$ cat src/rtl/muldiv_unit.sv
// RV32M multiply/divide responder: one request in flight, a registered product for multiplies,
// and a 32-step radix-2 restoring divider for divides and remainders.
module muldiv_unit #(
    parameter int XLEN       = 32,
    parameter int DIV_CYCLES = 32
) (
    input  logic            clk,
    input  logic            rstn,
    input  logic            flush,
    input  logic            req_valid,
    output logic            req_ready,
    input  logic [2:0]      req_op,
    input  logic [XLEN-1:0] req_a,
    input  logic [XLEN-1:0] req_b,
    output logic            resp_valid,
    input  logic            resp_ready,
    output logic [XLEN-1:0] resp_data
);

    localparam int              CNT_W   = $clog2(DIV_CYCLES);
    localparam logic [XLEN-1:0] MIN_NEG = {1'b1, {(XLEN-1){1'b0}}};

    typedef enum logic [1:0] {
        ST_IDLE,
        ST_MUL,
        ST_DIV,
        ST_DONE
    } state_e;

    state_e          state_q, state_d;
    logic [1:0]      op_q;
    logic [XLEN-1:0] a_q, b_q;
    logic [XLEN-1:0] rem_q, quo_q, dvs_q;
    logic [CNT_W-1:0] cnt_q;
    logic            neg_quo_q, neg_rem_q;
    logic [XLEN-1:0] result_q;
    logic            resp_valid_q;
    logic [XLEN-1:0] resp_data_q;

    // ---------------- request decode ----------------
    logic            accept;
    logic            req_signed;
    logic            req_div_zero;
    logic            req_overflow;
    logic            req_special;
    logic [XLEN-1:0] abs_a, abs_b, special_res;

    assign accept       = req_valid && req_ready;
    assign req_signed   = !req_op[0];
    assign req_div_zero = (req_b == '0);
    assign req_overflow = req_signed && (req_a == MIN_NEG) && (req_b == '1);
    assign req_special  = req_div_zero || req_overflow;
    assign abs_a        = (req_signed && req_a[XLEN-1]) ? -req_a : req_a;
    assign abs_b        = (req_signed && req_b[XLEN-1]) ? -req_b : req_b;
    // Divide-by-zero: quotient all ones, remainder is the dividend. Overflow: quotient MIN_NEG, remainder 0.
    assign special_res  = req_div_zero ? (req_op[1] ? req_a : '1)
                                       : (req_op[1] ? '0 : MIN_NEG);

    // ---------------- multiplier ----------------
    logic              a_sext, b_sext;
    logic [2*XLEN-1:0] mul_a_ext, mul_b_ext, mul_prod;
    logic [XLEN-1:0]   mul_res;

    assign a_sext    = (op_q != 2'b11) && a_q[XLEN-1];
    assign b_sext    = !op_q[1] && b_q[XLEN-1];
    assign mul_a_ext = {{XLEN{a_sext}}, a_q};
    assign mul_b_ext = {{XLEN{b_sext}}, b_q};
    assign mul_prod  = mul_a_ext * mul_b_ext;
    assign mul_res   = (op_q == 2'b00) ? mul_prod[XLEN-1:0] : mul_prod[2*XLEN-1:XLEN];

    // ---------------- divider step ----------------
    logic [XLEN:0]   rem_shift, diff;
    logic            no_borrow;
    logic [XLEN-1:0] rem_next, quo_next, rem_fix, quo_fix, div_res;

    assign rem_shift = {rem_q, quo_q[XLEN-1]};
    assign diff      = rem_shift - {1'b0, dvs_q};
    // A set top bit of the shifted remainder already exceeds any divisor; otherwise diff's top bit is the borrow.
    assign no_borrow = rem_shift[XLEN] | ~diff[XLEN];
    assign rem_next  = no_borrow ? diff[XLEN-1:0] : rem_shift[XLEN-1:0];
    assign quo_next  = {quo_q[XLEN-2:0], no_borrow};
    assign quo_fix   = neg_quo_q ? -quo_next : quo_next;
    assign rem_fix   = neg_rem_q ? -rem_next : rem_next;
    assign div_res   = op_q[1] ? rem_fix : quo_fix;

    // ---------------- FSM: state register ----------------
    // NOTE: sequential state uses non-blocking assignments so every register samples pre-edge values.
    always_ff @(posedge clk or negedge rstn) begin
        if (!rstn) begin
            state_q <= ST_IDLE;
        end else begin
            state_q <= state_d;
        end
    end

    // ---------------- FSM: next state ----------------
    // NOTE: default assignment first so no path through this block can infer a latch.
    always_comb begin
        state_d = state_q;
        if (flush) begin
            state_d = ST_IDLE;
        end else begin
            unique case (state_q)
                ST_IDLE: begin
                    if (accept) begin
                        if (!req_op[2])      state_d = ST_MUL;
                        else if (req_special) state_d = ST_DONE;
                        else                 state_d = ST_DIV;
                    end
                end
                ST_MUL:  state_d = ST_DONE;
                ST_DIV:  if (cnt_q == '0) state_d = ST_DONE;
                ST_DONE: if (resp_valid_q && resp_ready) state_d = ST_IDLE;
                default: state_d = ST_IDLE;
            endcase
        end
    end

    // ---------------- FSM: outputs ----------------
    always_comb begin
        req_ready  = (state_q == ST_IDLE) && !flush;
        resp_valid = resp_valid_q;
        resp_data  = resp_data_q;
    end

    // ---------------- operand and divider datapath ----------------
    always_ff @(posedge clk or negedge rstn) begin
        if (!rstn) begin
            op_q      <= '0;
            a_q       <= '0;
            b_q       <= '0;
            rem_q     <= '0;
            quo_q     <= '0;
            dvs_q     <= '0;
            cnt_q     <= '0;
            neg_quo_q <= 1'b0;
            neg_rem_q <= 1'b0;
            result_q  <= '0;
        end else if (accept) begin
            op_q      <= req_op[1:0];
            a_q       <= req_a;
            b_q       <= req_b;
            rem_q     <= '0;
            quo_q     <= abs_a;
            dvs_q     <= abs_b;
            cnt_q     <= CNT_W'(DIV_CYCLES - 1);
            neg_quo_q <= req_signed && (req_a[XLEN-1] ^ req_b[XLEN-1]);
            neg_rem_q <= req_signed && req_a[XLEN-1];
            if (req_op[2] && req_special) begin
                result_q <= special_res;
            end
        end else if (state_q == ST_MUL) begin
            result_q <= mul_res;
        end else if (state_q == ST_DIV) begin
            rem_q <= rem_next;
            quo_q <= quo_next;
            cnt_q <= cnt_q - CNT_W'(1);
            if (cnt_q == '0) begin
                result_q <= div_res;
            end
        end
    end

    // ---------------- response register ----------------
    // The result is copied to resp_data on the first DONE cycle, so it only changes at a clock edge.
    always_ff @(posedge clk or negedge rstn) begin
        if (!rstn) begin
            resp_valid_q <= 1'b0;
            resp_data_q  <= '0;
        end else if (flush) begin
            resp_valid_q <= 1'b0;
        end else if (state_q == ST_DONE) begin
            if (!resp_valid_q) begin
                resp_valid_q <= 1'b1;
                resp_data_q  <= result_q;
            end else if (resp_ready) begin
                resp_valid_q <= 1'b0;
            end
        end
    end

endmodule

$ cat config.mk
export PLATFORM = ihp-sg13g2
export DESIGN_NAME = muldiv_unit
export DESIGN_NICKNAME = d
export VERILOG_FILES = /design/src/rtl/muldiv_unit.sv
export SDC_FILE = /design/constraint.sdc
export NUM_CORES = 2
export LEC_CHECK = 0
export BUFFER_PORTS_ARGS = -buffer_cell sg13g2_buf_2
export CORE_ASPECT_RATIO = 0.9
export CORE_MARGIN = 25
export CORE_UTILIZATION = 65
export CTS_BUF_LIST = sg13g2_buf_8 sg13g2_buf_16
export DETAILED_ROUTE_END_ITERATION = 6
export PLACE_DENSITY_LB_ADDON = 0.25
export SYNTH_ARGS = -nofsm -noshare
export SYNTH_HDL_FRONTEND = slang
export SYNTH_SLANG_ARGS = --single-unit
$ cat constraint.sdc
create_clock -name clk -period 6.5 [get_ports clk]
set_input_delay 1.3 -clock clk [delete_from_list [all_inputs] [get_ports clk]]
set_output_delay 1.3 -clock clk [all_outputs]
set_load 0.01 [all_outputs]
# Word level (Yosys, flattened, before mapping)
# Index checks and enable logic that the tools add are counted.
# totals
register_bits	236
wordCells	98
# op_classes
addsub	6
n_mul	1
eq_ne	11
mux	35
bitwise	5
n_reduce_logical	27
# ops
operator	count
$mux W32	21
$neg A32 Y32	4
$eq A32 B32 Y1 const B	2
$mul A33 B33 Y64	1
$sub A33 B32 Y33	1
$logic_not A32 Y1	1
$mux W5	3
$logic_and A1 B1 Y1	11
$mux W2	5
$ne A3 B3 Y1 const B	3
$reduce_and A3 Y1	3
$pmux W2 S4	1
$reduce_bool A3 Y1	2
$logic_not A5 Y1	1
$mux W1	5
$sub A5 B1 Y5 const B	1
$eq A2 B2 Y1 const B	2
$logic_not A2 Y1	2
$ne A2 B2 Y1 const B	2
$reduce_bool A2 Y1	2
$logic_not A1 Y1	3
$not A1 Y1	3
$eq A2 B1 Y1 const B	1
$ne A2 B1 Y1 const B	1
other kinds (4)	4

# Longest topological paths before layout
# logic_depth
word_depth	11
ltp_mapped	50
mapped_depth_nobuf	36

# Worst setup path before layout
# No wires, ideal clock.
# synth_path
kind	input-to-reg
from	input req_a[1]
to	register result_q[2]
setup_time_ns	0.122
arrival_ns	5.322
required_time_ns	6.378
path_slack_ns	1.056
path_stages	36
n_path_buf	9
cell_sequence	buf_1 > or2_1 > buf_1 > nor4_1 > nor2b_1 > nor2b_1 > nand2b_1 > or2_1 > buf_1 > nor3_1 > nor2b_1 > nor2b_1 > nor2b_1 > nor2b_1 > nor2b_1 > and2_1 > nand2b_1 > buf_1 > nor3_1 > nand2_1 > nor2_1 > nand2b_1 > buf_1 > nor3_1 > nand2b_1 > buf_1 > nor3_1 > nand2_1 > nor3_1 > a21oi_1 > nor3_1 > or3_1 > buf_1 > buf_2 > buf_1 > mux2_1
# synth_via
elab_chain_cells	7
# synth_lines
item	line	source
start: declaration	13	input logic [XLEN-1:0] req_a,
$eq A32 B32 Y1	51	assign req_overflow = req_signed && (req_a == MIN_NEG) && (req_b == '1);
$logic_and A1 B1 Y1 (2 in series)	51	
$logic_or A1 B1 Y1	52	assign req_special = req_div_zero || req_overflow;
$logic_and A1 B1 Y1	149	if (req_op[2] && req_special) begin
$ne A2 B1 Y1 (no source line)	--	
$reduce_and A3 Y1 (no source line)	--	
end signal: assignment	150	result_q <= special_res;
end signal: assignment	153	result_q <= mul_res;
end signal: assignment	159	result_q <= div_res;
end: declaration	36	logic [XLEN-1:0] result_q;
# Every way passes these cells.
# A chain may end at the register's enable or synchronous reset.

# Final worst setup path
# layout_path
from	register a_q[25]
to	register result_q[13]
# layout_via
elab_chain_cells	4
# layout_lines
item	line	source
start: declaration	32	logic [XLEN-1:0] a_q, b_q;
start signal: assignment	141	a_q <= req_a;
$mul A33 B33 Y64	68	assign mul_prod = mul_a_ext * mul_b_ext;
$mux W32	69	assign mul_res = (op_q == 2'b00) ? mul_prod[XLEN-1:0] : mul_prod[2*XLEN-1:XLEN];
$mux W32	152	end else if (state_q == ST_MUL) begin
$mux W32	139	end else if (accept) begin
# Every way passes these cells.

==> key figures <==
Outcome
  – Status: finished clean

Clock network
  – CTS tree: built
  – Clock latency on the worst-skew pair: 0.28 ns
  – Clk pin slew, worst setup/hold paths: 0.02 ns
  – H-tree Lvls: 3
  – Clock root buffer: buf_16
  – Clk buf depth: 3
  – CTS buffer count: 39
  – CTS sink count: 235
  – Cts hold-fix bufs: 0

Global routing
  – First-pass GRT wire length: roughly 450,000 um
  – Initial antenna violation count: 4
  – Vias in the first global route: approximately 67,000
  – Grt total ovfl: 0
  – Tot GR Track Use: 0.154
  – Largest net degree at the start of global routing: 9

Route
  – Vias per cell: 6.54
  – Drt drc: 0
  – Antenna-violating nets left: 0
  – DR vias: 75,000
  – Metal3 wire len: 133,000 um
  – DR pass1 iterations: 6
  – WL Metal2: 139,000 um
  – Metal4 routed WL: about 31,000 um
  – Wire per inst: 26.4 um
  – Initial DRC Count: 6,024
  – Final WL: a little over 300,000 um

Floorplan
  – Initial core utilization: 0.657
  – Die Area: between 200,000 and 250,000 um2
  – Chip width: 512 um
  – Num tapcells: 0
  – Die Y-Extent: roughly 470 um
  – Number of primary I/O pins: 106
  – Core Box Area: approximately 190,000 um2
  – Cell row count: between 100 and 150

Yosys
  – Net count after synthesis: around 11,000
  – #FFs+latches synth: 235
  – Synth Warn #: 1
  – Synthesized area: 125,000 um2
  – Distinct cell type count after synthesis: 37
  – Sequential area share after synthesis: 0.0922
  – Post-Syn Area per Cell: 11.0 um2
  – Syn Inst Count: around 11,000
  – Main synth FF type: dfrbpq_1

Placed design
  – Placement Setup Slack: -0.0449 ns
  – Port Buffers: approximately 110
  – Final GP Congestion: 0.562
  – Post-DP HPWL: 254,000 um

Timing
  – Fmax: 159 MHz
  – WHS: 0.286 ns
  – Setup TNS: 0 ns
  – Final period utilization: 0.968
  – Max-fanout violation count: 0
  – Max_slew headroom: 0.765
  – # setup viols final: 0
  – Final setup margin: 0.208 ns
  – Final hold vios: 0
  – Unrepaired setup endpoints after global routing: true
  – Least-Margin Pin Slew: 0.589 ns
  – Fin Clk Skew: between 0.015 and 0.02 ns
  – Max-slew violation count: 0
  – Tmin final: 6.29 ns

Layout
  – Fraction of layout instances using a drive strength above 1: 0.0457
  – Area Overhead vs Synth: 0.544%
  – # diodes: 0
  – Nets: 11,500
  – Final core utilization: 0.661

Critical path
  – CP required: 6.65 ns
  – CP endpoint kind: register
  – Crit path DAT: approximately 6.4 ns
  – CP Max Fanout: 8
  – Top cell by count, worst path: buf_1
  – Critical Path Max Stage Delay: 0.29 ns
  – Setup CP Type: reg -> reg
  – Crit-path slowest cell: dfrbpq_1
  – CP startpoint kind: register

Run
  – Max Cap Viol: 0

Worst hold path
  – Hold Crit Class: reg -> reg
-- registers in the layout, summed over array words and instances (netlist names) --
signal      count
result_q       32
b_q            32
resp_data      32
resp_valid      1
a_q            32
neg_quo_q       1
rem_q          32
state_q         2
op_q            2
dvs_q          31
cnt_q           5
quo_q          32
neg_rem_q       1
-- cell usage in the layout (no fill, tap or decap), drive strengths merged --
cell	instances
a21o	219
a21oi	637
a221oi	92
a22oi	240
and2	319
and3	80
and4	29
buf	1486
dfrbpq	235
inv	276
mux2	136
nand2	1941
nand2b	230
nand3	162
nand3b	25
nand4	188
nor2	771
nor2b	193
nor3	143
nor4	32
o21ai	1247
or2	263
or3	76
or4	15
xnor2	1827
xor2	598
-- critical path, delay by kind of cell (launching register included) --
family / cells / cell delay, ns
XOR/XNOR: 10 / 1.63
AND/OR/NAND/NOR: 3 / 0.27
flip-flops: 1 / 0.29
AO/OA/AOI/OAI: 10 / 1.23
buffers and inverters: 26 / 2.62
multiplexers: 1 / 0.16
-- synth_stat cells (76+ instances only) --
| cell type | count | area, um2 |
|---|---|---|
| buf_4 | 126 | 1830 |
| o21ai_1 | 1247 | 11300 |
| a21oi_1 | 633 | 5740 |
| inv_1 | 275 | 1500 |
| nand2_1 | 1937 | 14100 |
| nand4_1 | 188 | 2050 |
| buf_2 | 208 | 1890 |
| buf_8 | 115 | 2710 |
| nand2b_1 | 230 | 2090 |
| nor3_1 | 140 | 1270 |
| dfrbpq_1 | 235 | 11500 |
| or2_1 | 263 | 2390 |
| nor2b_1 | 193 | 1750 |
| a22oi_1 | 240 | 2600 |
| a21o_1 | 217 | 2760 |
| or3_1 | 76 | 965 |
| nand3_1 | 162 | 1470 |
| buf_1 | 958 | 6950 |
| xor2_1 | 598 | 8680 |
| nor2_1 | 771 | 5600 |
| a221oi_1 | 92 | 1340 |
| xnor2_1 | 1827 | 26500 |
| mux2_1 | 136 | 2470 |
| and2_1 | 319 | 2890 |
-- layer usage --
layer | share of wire | global-route usage
Metal5 | 0.0022 | 0
Metal2 | 0.46 | 0.363
Metal4 | 0.10 | 0.0195
Metal3 | 0.44 | 0.248
-- layout make-up --
type,count,area (um2)
Multi-Input combinational cell,9463,98700
Clock buffer,42,1910
Fill cell,10400,64500
Timing Repair Buffer,1444,12000
Inverter,276,1500
Sequential cell,235,11600
-- worst paths after layout --
| check | from | endpoint | slack (ns) | cells after the start |
|---|---|---|---|---|
| max reg2reg | a_q[25] | result_q[13] | 0.21 | 50 |
| max | a_q[25] | result_q[13] | 0.21 | 50 |
| min reg2reg | result_q[4] | result_q[4] | 0.29 | 2 |
| min in group asynchronous | rstn | rem_q[12] | 1.26 | 1 |
| max in group asynchronous | rstn | a_q[22] | 3.82 | 6 |
| min | result_q[4] | result_q[4] | 0.29 | 2 |
-- stage by stage --
step | instance area [um2] | cells
6_report | 126000 | 11500
5_1_grt | 126000 | 11500
4_1_cts | 123000 | 11200
3_5_place_dp | 121000 | 11100
3_3_place_gp | 121000 | 11100
2_1_floorplan | 125000 | 11400
-- repair_timing --
action	CTS	global route
resized for setup	0	165
setup endpoints to repair	2	28
pin swaps	4	195
setup buffers	2	294
-- cells by family (layout without fill, tap and decap cells) --
group	count (synthesis)	count (layout)	synth area share
buffers and inverters	1684	1762	0.120
flip-flops	235	235	0.0922
AO/OA/AOI/OAI	2435	2435	0.191
AND/OR/NAND/NOR	4467	4467	0.296
XOR/XNOR	2425	2425	0.282
multiplexers	136	136	0.0198
Power is left out: the tool's default activity adds up to more than one toggle a clock period on the data nets, which glitch-free logic cannot reach.
